File: src/rtl/bt_rx_decoder.sv
`timescale 1ns/1ps
`default_nettype none
// ============================================================================
// Module   : bt_rx_decoder
// Purpose  : Receive-side 8N1 UART decoder for the Bluetooth module link.
//            Turns the BT_Rx line into bytes, recognises the pattern digits
//            '1'..'4' and the "OK\r" / "CONNECT\r" response lines, and
//            produces registered outputs and one-cycle strobes.
//            BIT_CYCLES must be even and >= 8.
// Revision : 1.0  initial release
// ============================================================================
module bt_rx_decoder #(
    parameter int BIT_CYCLES = 1000
) (
    input  logic       CLOCK_10,
    input  logic       reset,
    input  logic       BT_Rx,
    output logic [7:0] rx_data,
    output logic       rx_valid,
    output logic       frame_err,
    output logic [2:0] Pattern,
    output logic       pattern_stb,
    output logic       ok_stb,
    output logic       connect_stb
);

    // Baud counter runs 0..BIT_CYCLES-1, so ceil(log2(BIT_CYCLES)) bits suffice
    localparam int CNT_W = (BIT_CYCLES > 1) ? $clog2(BIT_CYCLES) : 1;

    // Terminal counts: a full bit period, and half a period for the start bit
    localparam logic [CNT_W-1:0] c_FULL = CNT_W'(BIT_CYCLES - 1);
    localparam logic [CNT_W-1:0] c_HALF = CNT_W'(BIT_CYCLES / 2 - 1);

    localparam logic [7:0] c_CR       = 8'h0D;
    localparam logic [7:0] c_DIGIT_LO = 8'h31;
    localparam logic [7:0] c_DIGIT_HI = 8'h34;

    localparam logic [1:0] c_OK_LEN   = 2'd2;
    localparam logic [2:0] c_CONN_LEN = 3'd7;

    typedef enum logic [2:0] {
        S_IDLE  = 3'd0,
        S_START = 3'd1,
        S_DATA  = 3'd2,
        S_STOP  = 3'd3,
        S_BREAK = 3'd4
    } state_t;

    // ------------------------------------------------------------------
    // Keyword character tables
    // ------------------------------------------------------------------
    function automatic logic [7:0] f_ok_char(input logic [1:0] idx);
        logic [7:0] ch;
        case (idx)
            2'd0:    ch = 8'h4F;   // 'O'
            2'd1:    ch = 8'h4B;   // 'K'
            default: ch = 8'h00;
        endcase
        return ch;
    endfunction

    function automatic logic [7:0] f_conn_char(input logic [2:0] idx);
        logic [7:0] ch;
        case (idx)
            3'd0:    ch = 8'h43;   // 'C'
            3'd1:    ch = 8'h4F;   // 'O'
            3'd2:    ch = 8'h4E;   // 'N'
            3'd3:    ch = 8'h4E;   // 'N'
            3'd4:    ch = 8'h45;   // 'E'
            3'd5:    ch = 8'h43;   // 'C'
            3'd6:    ch = 8'h54;   // 'T'
            default: ch = 8'h00;
        endcase
        return ch;
    endfunction

    // ------------------------------------------------------------------
    // Registers
    // ------------------------------------------------------------------
    logic             r_rx_meta;
    logic             r_rx_s;
    state_t           r_state;
    logic [CNT_W-1:0] r_baud_cnt;
    logic [2:0]       r_bit_cnt;
    logic [7:0]       r_shift;
    logic [1:0]       r_ok_idx;
    logic [2:0]       r_conn_idx;

    logic             w_baud_full;
    logic             w_baud_half;
    logic             w_is_digit;
    logic             w_ok_hit;
    logic [1:0]       w_ok_idx_nxt;
    logic             w_conn_hit;
    logic [2:0]       w_conn_idx_nxt;

    // Two-flop synchronizer for the asynchronous line; idles high
    always_ff @(posedge CLOCK_10) begin
        if (reset) begin
            r_rx_meta <= 1'b1;
            r_rx_s    <= 1'b1;
        end else begin
            r_rx_meta <= BT_Rx;
            r_rx_s    <= r_rx_meta;
        end
    end

    assign w_baud_full = (r_baud_cnt == c_FULL);
    assign w_baud_half = (r_baud_cnt == c_HALF);

    // Receiver FSM: start detect, mid-bit sampling, stop check, break wait
    always_ff @(posedge CLOCK_10) begin
        if (reset) begin
            r_state    <= S_IDLE;
            r_baud_cnt <= '0;
            r_bit_cnt  <= 3'd0;
            r_shift    <= 8'h00;
            rx_data    <= 8'h00;
            rx_valid   <= 1'b0;
            frame_err  <= 1'b0;
        end else begin
            rx_valid  <= 1'b0;
            frame_err <= 1'b0;
            case (r_state)
                S_IDLE: begin
                    r_baud_cnt <= '0;
                    r_bit_cnt  <= 3'd0;
                    if (!r_rx_s) begin
                        r_state <= S_START;
                    end
                end
                S_START: begin
                    if (w_baud_half) begin
                        r_baud_cnt <= '0;
                        // A high line at mid-start is a glitch, not a frame
                        r_state    <= r_rx_s ? S_IDLE : S_DATA;
                    end else begin
                        r_baud_cnt <= r_baud_cnt + 1'b1;
                    end
                end
                S_DATA: begin
                    if (w_baud_full) begin
                        r_baud_cnt <= '0;
                        r_shift    <= {r_rx_s, r_shift[7:1]};
                        if (r_bit_cnt == 3'd7) begin
                            r_bit_cnt <= 3'd0;
                            r_state   <= S_STOP;
                        end else begin
                            r_bit_cnt <= r_bit_cnt + 3'd1;
                        end
                    end else begin
                        r_baud_cnt <= r_baud_cnt + 1'b1;
                    end
                end
                S_STOP: begin
                    if (w_baud_full) begin
                        r_baud_cnt <= '0;
                        if (r_rx_s) begin
                            rx_data  <= r_shift;
                            rx_valid <= 1'b1;
                            r_state  <= S_IDLE;
                        end else begin
                            frame_err <= 1'b1;
                            r_state   <= S_BREAK;
                        end
                    end else begin
                        r_baud_cnt <= r_baud_cnt + 1'b1;
                    end
                end
                S_BREAK: begin
                    r_baud_cnt <= '0;
                    r_bit_cnt  <= 3'd0;
                    if (r_rx_s) begin
                        r_state <= S_IDLE;
                    end
                end
                default: begin
                    r_state    <= S_IDLE;
                    r_baud_cnt <= '0;
                    r_bit_cnt  <= 3'd0;
                end
            endcase
        end
    end

    // Next-index logic for both keyword matchers, evaluated on the new byte
    always_comb begin
        w_is_digit     = (rx_data >= c_DIGIT_LO) && (rx_data <= c_DIGIT_HI);

        w_ok_hit       = 1'b0;
        w_ok_idx_nxt   = r_ok_idx;
        if ((r_ok_idx == c_OK_LEN) && (rx_data == c_CR)) begin
            w_ok_hit     = 1'b1;
            w_ok_idx_nxt = 2'd0;
        end else if ((r_ok_idx < c_OK_LEN) && (rx_data == f_ok_char(r_ok_idx))) begin
            w_ok_idx_nxt = r_ok_idx + 2'd1;
        end else begin
            // Restart only on the first keyword character, no deeper overlap
            w_ok_idx_nxt = (rx_data == f_ok_char(2'd0)) ? 2'd1 : 2'd0;
        end

        w_conn_hit     = 1'b0;
        w_conn_idx_nxt = r_conn_idx;
        if ((r_conn_idx == c_CONN_LEN) && (rx_data == c_CR)) begin
            w_conn_hit     = 1'b1;
            w_conn_idx_nxt = 3'd0;
        end else if ((r_conn_idx < c_CONN_LEN) && (rx_data == f_conn_char(r_conn_idx))) begin
            w_conn_idx_nxt = r_conn_idx + 3'd1;
        end else begin
            w_conn_idx_nxt = (rx_data == f_conn_char(3'd0)) ? 3'd1 : 3'd0;
        end
    end

    // Byte interpretation: pattern select, keyword strobes, index update
    always_ff @(posedge CLOCK_10) begin
        if (reset) begin
            Pattern     <= 3'd0;
            pattern_stb <= 1'b0;
            ok_stb      <= 1'b0;
            connect_stb <= 1'b0;
            r_ok_idx    <= 2'd0;
            r_conn_idx  <= 3'd0;
        end else begin
            pattern_stb <= 1'b0;
            ok_stb      <= 1'b0;
            connect_stb <= 1'b0;
            if (frame_err) begin
                // A corrupted byte breaks any partially matched line
                r_ok_idx   <= 2'd0;
                r_conn_idx <= 3'd0;
            end else if (rx_valid) begin
                r_ok_idx    <= w_ok_idx_nxt;
                r_conn_idx  <= w_conn_idx_nxt;
                ok_stb      <= w_ok_hit;
                connect_stb <= w_conn_hit;
                if (w_is_digit) begin
                    // '1'..'4' map to 1..4 via the low three bits
                    Pattern     <= rx_data[2:0];
                    pattern_stb <= 1'b1;
                end
            end
        end
    end

endmodule
`default_nettype wire

File: config.mk
export PLATFORM = asap7
export DESIGN_NAME = bt_rx_decoder
export DESIGN_NICKNAME = d
export VERILOG_FILES = /design/src/rtl/bt_rx_decoder.sv
export SDC_FILE = /design/constraint.sdc
export NUM_CORES = 1
export LEC_CHECK = 0
export ABC_CLOCK_PERIOD_IN_PS = 750
export BUFFER_PORTS_ARGS = -buffer_cell BUFx2_ASAP7_75t_R
export CAP_MARGIN = 40
export CORE_MARGIN = 0.5
export CORE_UTILIZATION = 55
export CORNER = WC
export DETAILED_ROUTE_END_ITERATION = 12
export PLACE_DENSITY = 0.84
export SYNTH_ARGS = -nofsm -noshare
export SYNTH_HDL_FRONTEND = slang
export SYNTH_SLANG_ARGS = --single-unit
File: constraint.sdc
# times in ps, capacitances in fF
create_clock -name CLOCK_10 -period 750 [get_ports CLOCK_10]
set_clock_uncertainty 5 [all_clocks]
set_input_delay 0 -clock CLOCK_10 [delete_from_list [all_inputs] [get_ports CLOCK_10]]
set_output_delay 0 -clock CLOCK_10 [all_outputs]
set_load 10 [all_outputs]
# --- Word level (Yosys, flattened, before mapping) ---
# Cells that the tools add are included.
word_totals:
  regBits: 47
  latchBits: 0
  mem_bits_rw: 0
  mem_bits_ro: 0
  input_bits: 3
  output_inout_bits: 16
  wordCells: 105
  memories: 0
op_classes:
  n_addsub: 4
  n_mul: 0
  div: 0
  magnitude_cmp: 4
  eq_ne: 27
  shifts: 0
  muxes: 30
  bitwise: 5
  reduce_logical: 20
op_table:
  columns: ["cell", "n"]
  rows:
  - ["7-bit case mux with 5 select lines", 1]
  - ["3-bit 2-to-1 mux", 11]
  - ["10-bit 2-to-1 mux", 2]
  - ["10-bit case mux with 2 select lines", 1]
  - ["3-bit == test (second input constant)", 6]
  - ["8-bit by 7-bit == test with 1-bit output (second input constant)", 2]
  - ["8-bit == test", 2]
  - ["8-bit 2-to-1 mux", 2]
  - ["3-bit case mux with 5 select lines", 1]
  - ["7-bit case mux with 2 select lines", 1]
  - ["3-bit by 2-bit == test with 1-bit output (second input constant)", 4]
  - ["2-bit != test (second input constant)", 6]
  - ["10-bit by 1-bit adder with 10-bit output (second input constant)", 1]
  - ["10-bit == test (second input constant)", 1]
  - ["10-bit by 9-bit == test with 1-bit output (second input constant)", 1]
  - ["2-bit OR reduction", 5]
  - ["8-bit by 4-bit == test with 1-bit output (second input constant)", 1]
  - ["8-bit by 6-bit >= comparator with 1-bit output (second input constant)", 1]
  - ["8-bit by 6-bit less-or-equal comparator with 1-bit output (second input constant)", 1]
  - ["1-bit 2-to-1 mux", 7]
  - ["3-bit by 1-bit adder with 3-bit output (second input constant)", 2]
  - ["3-bit by 1-bit == test with 1-bit output (second input constant)", 2]
  - ["3-bit logical NOT", 2]
  - ["2-bit 2-to-1 mux", 3]
  - ["13 further kinds", 24]

# --- Longest topological paths before layout ---
# Gate-level depths: netlist of run 1.
logic_depth:
  depth_word: 8
  depth_mapped: 9
  mapped_depth_nobuf: 6

# --- Worst setup path after synthesis of run 1 ---
# No wires, ideal clock.
synth_path:
  path_kind: "flip-flop to flip-flop"
  startpoint: "reg r_baud_cnt[4]"
  endpoint: "reg r_bit_cnt[2]"
  setup_ps: 29.9
  arrival_ps: 471.1
  required_ps: 715.1
  path_slack_ps: 244.0
  path_stages_with_launch: 10
  n_path_buf: 3
  period_less_slack_ps: 506.0
  cell_sequence: "DFFHQNx1 INVx1 OR5x1 OR3x1 BUFx6f OR4x1 BUFx6f BUFx12f OR4x1 AOI21x1"
synth_via:
  elab_chain_len: 3
synth_lines:
  columns: ["element", "line", "text"]
  rows:
  - ["from (decl)", "83", "logic [CNT_W-1:0] r_baud_cnt;"]
  - ["from (signal assigned)", "138", "r_baud_cnt <= r_baud_cnt + 1'b1;"]
  - ["from (signal assigned)", "152", "r_baud_cnt <= r_baud_cnt + 1'b1;"]
  - ["from (signal assigned)", "167", "r_baud_cnt <= r_baud_cnt + 1'b1;"]
  - ["10-bit == test", "108", "assign w_baud_full = (r_baud_cnt == c_FULL);"]
  - ["2-bit != test (no line)", null, null]
  - ["2-bit AND reduction (no line)", null, null]
  - ["to (signal assigned)", "149", "r_bit_cnt <= r_bit_cnt + 3'd1;"]
  - ["to (decl)", "84", "logic [2:0] r_bit_cnt;"]
# Every way passes these cells.
# A chain may end at the register's enable or synchronous reset.

# --- Final worst setup path of run 1 ---
# Ends and elaborated chain as after synthesis.

==> metrics.csv, run 1 <==
stage,metric,value,unit
global_routing,grt_max_degree,27,
flow_run,cap_violations,0,
setup_path,crit_type,flop to flop,
layout,final_util,58.3,%
sta,fin_setup_tns,0,ps
clock_network,clock_sinks,47,
synthesis,synth_fp_nets,283,
setup_path,cp-start-kind,flop,
clock_network,clkTransAtPathRegs,66,ps
synthesis,ys_seq_elements,47,
setup_path,cp-end-kind,flop,
routing,routedWlPerCell,1.51,um
setup_path,crit_required,809,ps
clock_network,cts_root_buf,BUFx2,
clock_network,post-cts-setup-buffer-count,0,
layout,mostFrequentLayoutCell,DFFHQNx1,
synthesis,postSynthAreaPerCell,0.124,um^2
sta,fin_crit_sh,74.2,%
routing,routed_wl,509,um
sta,slew_violations,0,
synthesis,netlist.area_leader.share,39.6,%
power_and_ir_drop,powerDensity,3280,nW/um^2
layout,nets,281,
placed_design,io_buffers,18,
layout,fill_cells,321,
global_routing,grt_pass1_vias,2047,
placed_design,post-dp-hpwl,361,um
sta,hold_viol,0,
power_and_ir_drop,peakVddDrop,813,uV
floorplan,start_util,56.1,%
hold_path,min_path_type,input pin to flop,
setup_path,max_stage_delay,144,ps
sta,hold_ws,12.7,ps
sta,rsz0062_at_grt,no,
floorplan,dieWidth,8.93,um
placed_design,gp_congestion,0.535,
setup_path,crit_chain,INVx1 > OR5x1 > OR3x1 > OR4x1 > OR4x1 > AOI21x1,
synthesis,yosys-top-cells-area,"DFFHQNx1, OA211x2, NAND2x1",
routing,antenna_left,0,
setup_path,crit_top_cell,OR4x1,
sta,relSlewSlack,28.6,%
synthesis,yosysTopAreaCell,DFFHQNx1,
synthesis,netlist_area,34.6,um^2
setup_path,startpoint,r_baud_cnt[4],
routing,drc,0,
sta,setup-violations-final,0,
global_routing,grt_usage,8.61,%
layout,drive_above_1_share,34.4,%
floorplan,ioPinCount,19,
global_routing,grt_first_pass_wirelength,869,um
synthesis,synth_warnings,1,
sta,worstMarginPinSlew,229,ps
clock_network,cts_resized,0,
sta,fin_crit,556,ps
layout,final_cell_mix,"DFFHQNx1, INVx1, BUFx2, NAND2x1, OA211x2",
floorplan,num_rows,29,
floorplan,dieArea,79.8,um^2
floorplan,core,61.7,um^2
power_and_ir_drop,leakage,0.472,uW
layout,area_growth_syn_to_layout,3.88,%
routing,dr.pass1.iters,2,
setup_path,crit_family,simple AND/OR/NAND/NOR gates,
setup_path,path_max_fanout,19,
setup_path,cpMaxStageDelayCell,OR4x1,
routing,drtIter0Drc,50,
clock_network,cts_buffers,5,
layout,multi_input_area,16.3,um^2
layout,regArea,13.7,um^2
clock_network,htreeDepth,2,
clock_network,clockBufferDepth,2,
floorplan,die_h,8.93,um
setup_path,cp.arrival,615,ps
setup_path,path_buf_inv,1,
layout,antennaDiodeCount,0,
clock_network,worstSkewPairLatency,85,ps
routing,vias,2246,
synthesis,yosysSeqAreaShare,39.6,%
synthesis,yosys.cell_types.count,31,
clock_network,cts_tree,built,
sta,fmax,1.80,GHz
run_status,status,"finished, final reports clean",
synthesis,synth_cells,280,
clock_network,cts_hold_buf,7,
global_routing,overflow,0,
routing,avgViaCountPerCell,6.66,
hold_path,min_from,BT_Rx,
power_and_ir_drop,p_total,118,uW
setup_path,r2r_start,r_baud_cnt[4],
[cell usage after synthesis, drive strengths merged]
master  number
DFFHQN      47
INV         40
BUF         35
NAND2       27
OA211       24
AND2        13
AND3        13
OR3         12
AND4        10
OR2         10
OR4          8
AO21         6
NOR2         5
XOR2         5
OAI21        4
AO32         3
AOI21        3
OA21         3
XNOR2        3
OR5          2
AND5         1
AO221        1
AO22         1
AO33         1
AOI211       1
AOI22        1
OA221        1
[through the flow]
step / worst slack (ps) / area, um^2 / instances
after floorplan: 244 / 34.6 / 280
after global placement: 213 / 34.7 / 321
after detailed placement: 206 / 34.7 / 321
after CTS: 194 / 35.9 / 336
after global routing: 178 / 36.0 / 337
final: 194 / 36.0 / 337
[cell type report]
cell class	instances	share of cell area (%)
inverter	40	4.86
clock buffer	7	1.54
tap	58	4.70
sequential	47	38.1
multi-input combinational	158	45.2
timing repair buffer	26	5.27
clock inverter	1	0.284
[per-layer routing]
metal	up-vias	GRT usage, %	wire length, um
M3	99	18.2	264
M6	0	0	0
M7	-	0	0
M5	0	2.08	7
M1	919	-	-
M4	11	3.26	41
M2	1217	18.2	197
[worst reg2reg max path: stages (launching register included)]
cell      delay, ps
DFFHQNx1        109
INVx1            20
OR5x1            78
OR3x1            79
OR4x1           145
OR4x1            80
AOI21x1          20
[logic make-up (layout without fill, tap and decap cells)]
group | after synthesis | count (layout) | share of synthesized area, %
AOI/OAI and AO/OA | 49 | 49 | 16.7
xor gates and xnor gates | 8 | 8 | 3.71
buffers and inverters | 75 | 74 | 13.4
DFF | 47 | 47 | 39.6
and+or+nand+nor | 101 | 101 | 26.6
[state kept, by name, indices dropped and copies added, names as in the netlist]
register and cells:
r_rx_meta 1, r_shift 8, rx_valid 1, r_baud_cnt 10
r_rx_s 1, rx_data 8, r_conn_idx 3, ok_stb 1
connect_stb 1, pattern_stb 1, frame_err 1, r_state 3
r_ok_idx 2, Pattern 3, r_bit_cnt 3
[path summary, 6_finish.rpt]
| kind | endpoint | slack, ps | cells past startpoint |
|---|---|---|---|
| worst max-delay path | r_bit_cnt[2] | 194 | 6 |
| worst min-delay path | r_rx_meta | 13 | 5 |
| worst max register to register | r_bit_cnt[2] | 194 | 6 |
| worst min register to register | r_rx_s | 63 | 1 |
[power breakdown]
part	total, uW	switching, uW	leakage, uW	internal, uW
sequential	65.0	3.53	0.120	61.4
combinational	25.0	12.1	0.343	12.5
clock	27.8	18.7	0.00931	9.03
Power figures use the tool's default switching activity.
==> run 2, diff against run 1 <==
--- a/config.mk
+++ b/config.mk
@@ -5,14 +5,15 @@
 export SDC_FILE = /design/constraint.sdc
 export NUM_CORES = 1
 export LEC_CHECK = 0
-export ABC_CLOCK_PERIOD_IN_PS = 750
+export ABC_AREA = 1
+export ABC_CLOCK_PERIOD_IN_PS = 530
 export BUFFER_PORTS_ARGS = -buffer_cell BUFx2_ASAP7_75t_R
 export CAP_MARGIN = 40
 export CORE_MARGIN = 0.5
 export CORE_UTILIZATION = 55
 export CORNER = WC
 export DETAILED_ROUTE_END_ITERATION = 12
-export PLACE_DENSITY = 0.84
+export PLACE_DENSITY = 0.83
 export SYNTH_ARGS = -nofsm -noshare
 export SYNTH_HDL_FRONTEND = slang
 export SYNTH_SLANG_ARGS = --single-unit
==> constraint.sdc (replaced) <==
# times in ps, capacitances in fF
create_clock -name CLOCK_10 -period 530 [get_ports CLOCK_10]
set_clock_uncertainty 5 [all_clocks]
set_input_delay 0 -clock CLOCK_10 [delete_from_list [all_inputs] [get_ports CLOCK_10]]
set_output_delay 0 -clock CLOCK_10 [all_outputs]
set_load 10 [all_outputs]
==> run 2 against run 1 <==
Sequential power is 37% higher. Maximum frequency up 29%. Combinational power up 36%. Die area increased by 9.9%. Sequential cell count is the same. Cell area up 16%. Via count increased by 7.2%. Register-to-register slack lost 94 ps. Power up 50%. Global-route usage is 0.20 points lower. Utilization grew 3.7 points. Critical path depth up 2. Highest routed layer unchanged.
==> metrics.csv, run 2 <==
stage,metric,value,unit
routing,routedWlPerCell,1.38,um
sta,relSlewSlack,47.5,%
power_and_ir_drop,powerDensity,4240,nW/um^2
placed_design,post-dp-hpwl,419,um
sta,fin_crit_sh,81.2,%
hold_path,min_from,BT_Rx,
sta,worstMarginPinSlew,168,ps
hold_path,min_path_type,input pin to flop,
placed_design,post-place-ws,106,ps
setup_path,cp-end-kind,flop,
synthesis,synth_warnings,1,
layout,drive_above_1_share,25.7,%
clock_network,cts_tree,built,
sta,fmax,2.32,GHz
layout,final_cell_mix,"INVx1, DFFHQNx1, AOI21x1, NAND2x1, BUFx2",
routing,dr.pass1.iters,2,
clock_network,clockBufferDepth,2,
floorplan,dieWidth,9.37,um
synthesis,netlist_area,38.5,um^2
setup_path,startpoint,r_conn_idx[1],
sta,fin_setup_tns,0,ps
global_routing,grt_pass1_vias,2277,
floorplan,start_util,57.1,%
layout,top_regs,"r_baud_cnt: 10 flops, r_shift: 8 flops, rx_data: 8 flops",
sta,hold_viol,0,
routing,vias,2408,
synthesis,yosysTopAreaCell,DFFHQNx1,
synthesis,yosysSeqAreaShare,35.6,%
synthesis,async_reset_ff_share,0,%
synthesis,ys_seq_elements,47,
layout,instances_no_fill,395,
power_and_ir_drop,leakage,0.538,uW
global_routing,grt_usage,8.40,%
clock_network,cts_buffers,5,
setup_path,reg2regPathDepth,8,
synthesis,yosys.cell_types.count,30,
synthesis,ys_top_cells_by_count,"INVx1, DFFHQNx1, AOI21x1",
floorplan,ioPinCount,19,
hold_path,holdPathStages,5,
clock_network,htreeDepth,2,
sta,setup_ws,99.5,ps
floorplan,dieArea,87.7,um^2
synthesis,post-synth-top-count-cell,INVx1,
synthesis,yosys-top-cells-area,"DFFHQNx1, AOI21x1, NAND2x1",
floorplan,num_rows,30,
setup_path,path_max_fanout,10,
routing,routed_wl,545,um
placed_design,io_buffers,18,
sta,hold_ws,14.1,ps
sta,rsz0062_at_grt,no,
floorplan,core,67.4,um^2
synthesis,synth_fp_nets,317,
layout,antennaDiodeCount,0,
power_and_ir_drop,peakVddDrop,1310,uV
setup_path,cp.arrival,497,ps
setup_path,cp-start-kind,flop,
setup_path,r2r_start,r_conn_idx[1],
sta,slew_violations,0,
sta,setup-violations-final,0,
sta,fin_crit,431,ps
layout,area_growth_syn_to_layout,8.49,%
synthesis,yosys_most_used_dff,DFFHQNx1,
global_routing,grt_first_pass_wirelength,958,um
global_routing,overflow,0,
run_status,status,"finished, final reports clean",
placed_design,gp_congestion,0.543,
synthesis,synth_cells,314,
clock_network,clock_sinks,47,
routing,drc,0,
setup_path,crit_type,flop to flop,
synthesis,postSynthAreaPerCell,0.123,um^2
clock_network,post-cts-setup-buffer-count,0,
global_routing,grt_max_degree,20,
clock_network,cts_resized,0,
clock_network,cts_hold_buf,6,
layout,top_register,r_baud_cnt,
routing,avgViaCountPerCell,6.10,
layout,largest_reg_flops,10,
setup_path,crit_required,596,ps
clock_network,cts_root_buf,BUFx2,
clock_network,worstSkewPairLatency,85,ps
layout,final_util,62.0,%
floorplan,die_h,9.37,um
clock_network,clkTransAtPathRegs,67,ps
routing,antenna_left,0,
synthesis,netlist.area_leader.share,35.6,%
layout,mostFrequentLayoutCell,INVx1,
routing,drtIter0Drc,31,
flow_run,cap_violations,0,
placed_design,dp.cells,381,
layout,nets,337,
==> run 2: cell count changes in the layout (fill, tap and decap cells not counted), moves of 12 or more <==
cell     before  now
OA211x2      24    0
OA21x2        3   15
OAI21x1       4   22
AOI21x1       3   33
NOR2x1        5   19
==> run 2: worst paths after layout <==
path	to	slack (ps)
max	r_conn_idx[0]	99
min	r_rx_meta	14
max reg2reg	r_conn_idx[0]	99
min reg2reg	r_rx_s	61
==> run 2: logic make-up after synthesis <==
family,synth area share [%]
buf+inv,10.4
compound gates,22.8
flops,35.6
xor+xnor,2.50
simple gates,28.6
==> run 2: final cells by class <==
cell class,instances,area [um^2]
fill,377,25.6
multi-input combinational,197,20.8
sequential,47,13.7
inverter,58,2.67
timing repair buffer,25,1.82
clock buffer,8,1.04
tap,60,1.75
==> run 2: metrics by stage <==
step	area (um^2)	total power, uW
after global routing	41.8	182
final	41.8	177
after CTS	41.8	178
after floorplan	38.5	124
after detailed placement	40.3	127
after global placement	40.3	126
==> run 2: per-layer routing <==
metal	GRT usage, %	wire [um]	vias to the layer above
M1	-	-	1038
M2	18.4	222	1272
M3	17.8	278	83
M4	2.21	34	15
M5	2.25	9	0
M6	0	0	0
M7	0	0	-
==> run 2: power by group <==
part	total (uW)	leakage [uW]	switching, uW	internal [uW]
registers	89.3	0.120	3.09	86.1
logic	34.1	0.400	19.1	14.6
clock network	53.8	0.0184	26.0	27.7
total	177	0.538	48.2	128
==> run 2: critical path, cell delays in order, from the launching register on <==
cell	delay [ps]
DFFHQNx1	154
NOR2x1	70
INVx1	46
OAI21x1	29
NAND2x1	26
NOR2x1	24
NAND3x1	24
OAI21x1	20
AOI21x1	18
==> run 3, diff against run 2 <==
==> config.mk (replaced) <==
export PLATFORM = asap7
export DESIGN_NAME = bt_rx_decoder
export DESIGN_NICKNAME = d
export VERILOG_FILES = /design/src/rtl/bt_rx_decoder.sv
export SDC_FILE = /design/constraint.sdc
export NUM_CORES = 1
export LEC_CHECK = 0
export ABC_AREA = 0
export ABC_CLOCK_PERIOD_IN_PS = 434
export BUFFER_PORTS_ARGS = -buffer_cell BUFx2_ASAP7_75t_R
export CAP_MARGIN = 40
export CORE_MARGIN = 0.5
export CORE_UTILIZATION = 55
export CORNER = WC
export DETAILED_ROUTE_END_ITERATION = 12
export PLACE_DENSITY = 0.84
export SYNTH_ARGS = -nofsm -noshare
export SYNTH_HDL_FRONTEND = slang
export SYNTH_SLANG_ARGS = --single-unit
==> constraint.sdc (replaced) <==
# times in ps, capacitances in fF
create_clock -name CLOCK_10 -period 434 [get_ports CLOCK_10]
set_clock_uncertainty 5 [all_clocks]
set_input_delay 0 -clock CLOCK_10 [delete_from_list [all_inputs] [get_ports CLOCK_10]]
set_output_delay 0 -clock CLOCK_10 [all_outputs]
set_load 10 [all_outputs]
==> run 3 against run 2 <==
The flow now finishes with violations (negative setup slack). Die area is 9.0% lower. Power rose by 18%. Worst setup slack worse by 100 ps. Worst hold slack lost 7.9 ps. Critical path type unchanged.
==> metrics.csv, run 3 (same netlist as run 1, synthesis figures left out) <==
stage,metric,value,unit
global_routing,grt_usage,8.94,%
routing,drc,0,
placed_design,post-place-ws,-1.06,ps
layout,top_register,r_baud_cnt,
clock_network,htreeDepth,2,
sta,hold_viol,0,
floorplan,dieWidth,8.93,um
power_and_ir_drop,peakVddDrop,1950,uV
sta,fmax,2.29,GHz
routing,routed_wl,525,um
setup_path,crit_type,flop to flop,
placed_design,io_buffers,18,
global_routing,overflow,0,
sta,fin_crit,436,ps
setup_path,crit_family,simple AND/OR/NAND/NOR gates,
layout,fill_cells,328,
setup_path,crit_required,492,ps
routing,top_layer,M5,
sta,setup_ws,-1.84,ps
routing,vias,2336,
clock_network,clockBufferDepth,2,
sta,fin_crit_sh,100,%
sta,slew_violations,0,
layout,area_growth_syn_to_layout,10.5,%
layout,final_cell_mix,"BUFx2, DFFHQNx1, INVx1, NAND2x1, OA211x2",
placed_design,post-dp-hpwl,388,um
sta,setup-violations-final,9,
floorplan,ioPinCount,19,
layout,top_regs,"r_baud_cnt: 10 flops, r_shift: 8 flops, rx_data: 8 flops",
flow_run,cap_violations,0,
clock_network,clock_sinks,47,
sta,relSlewSlack,64.1,%
clock_network,cts_root_buf,BUFx2,
power_and_ir_drop,powerDensity,5480,nW/um^2
placed_design,placed_cell_area,36.8,um^2
hold_path,min_path_type,input pin to flop,
run_status,status,"complete, but fails checks",
floorplan,die_h,8.93,um
routing,m3_length,262,um
floorplan,core,61.7,um^2
sta,rsz0062_at_grt,yes,
setup_path,cpMaxStageDelayCell,DFFHQNx1,
clock_network,cts_buffers,5,
placed_design,gp_congestion,0.530,
routing,m4WireLength,50,um
setup_path,max_stage_delay,95,ps
setup_path,crit_chain,INVx1 > OR5x1 > OR3x1 > OR4x1 > BUFx6f > NAND2x1 > OA211x2,
power_and_ir_drop,p_total,210,uW
layout,nets,307,
setup_path,cp-end-kind,flop,
layout,stdcell_area,38.3,um^2
sta,worstMarginPinSlew,115,ps
clock_network,worstSkewPairLatency,83,ps
run_status,violations,negative setup slack,
routing,antenna_left,0,
setup_path,rrSetupSlack,-2,ps
floorplan,dieArea,79.8,um^2
layout,antennaDiodeCount,0,
global_routing,grt_max_degree,23,
global_routing,grt_pass1_vias,2194,
setup_path,cp.arrival,494,ps
layout,drive_above_1_share,42.1,%
routing,dr.pass1.iters,4,
power_and_ir_drop,leakage,0.530,uW
layout,mostFrequentLayoutCell,BUFx2,
routing,routedLengthm2,203,um
floorplan,num_rows,29,
setup_path,cp-start-kind,flop,
routing,drtIter0Drc,64,
layout,final_util,62.0,%
clock_network,cts_tree,built,
floorplan,start_util,56.1,%
setup_path,path_buf_inv,2,
routing,routedWlPerCell,1.45,um
setup_path,path_max_fanout,16,
routing,avgViaCountPerCell,6.45,
global_routing,grt_first_pass_wirelength,920,um
layout,largest_reg_flops,10,
clock_network,clkTransAtPathRegs,60,ps
run 3: power breakdown:
group	total [uW]	switching (uW)	internal, uW
Combinational	49.4	23.8	25.2
Clock	49.9	29.7	20.1
Sequential	110	3.96	106
Total	210	57.5	152
run 3: metrics by stage:
stage,hold WS [ps],setup TNS [ps],std cells
floorplan,11.4,-529,280
global placement,33.2,-1.55,347
detailed placement,33.4,-1.06,347
CTS,2.13,-0.0707,363
global route,1.60,-99.4,362
finish,6.19,-10.7,362
run 3: routing by layer:
| layer | up-vias | global-route usage (%) |
|---|---|---|
| M7 | - | 0 |
| M6 | 0 | 0 |
| M5 | 0 | 2.14 |
| M4 | 12 | 2.42 |
| M3 | 124 | 18.5 |
| M2 | 1230 | 20.3 |
| M1 | 970 | - |
run 3: path summary, 6_finish.rpt:
path | from | endpoint | cells after the start
max | r_baud_cnt[4] | r_shift[1] | 7
min reg2reg | r_rx_meta | r_rx_s | 1
min | reset | r_bit_cnt[2] | 5
max reg2reg | r_baud_cnt[4] | r_shift[1] | 7
run 3: timing repair:
action,in CTS,in global routing
endpoints found under the hold margin,7,0
resized for setup,3,2
pin swaps,1,1
hold buffers,6,0
setup buffers,3,0
endpoints found under the setup margin,9,18
run 3: layout make-up:
type | count | area (um^2) | area share (%)
clock buffers | 7 | 0.685 | 1.79
inverters | 40 | 1.87 | 4.88
multi-input cells | 158 | 16.4 | 42.8
flip-flops and latches | 47 | 13.7 | 35.9
well taps | 58 | 1.69 | 4.42
repair buffers | 52 | 3.94 | 10.3
run 3: worst reg2reg max path, stage by stage (launching register included):
cell,delay [ps]
DFFHQNx1,95
INVx1,19
OR5x1,64
OR3x1,51
OR4x1,73
BUFx6f,46
NAND2x1,22
OA211x2,42
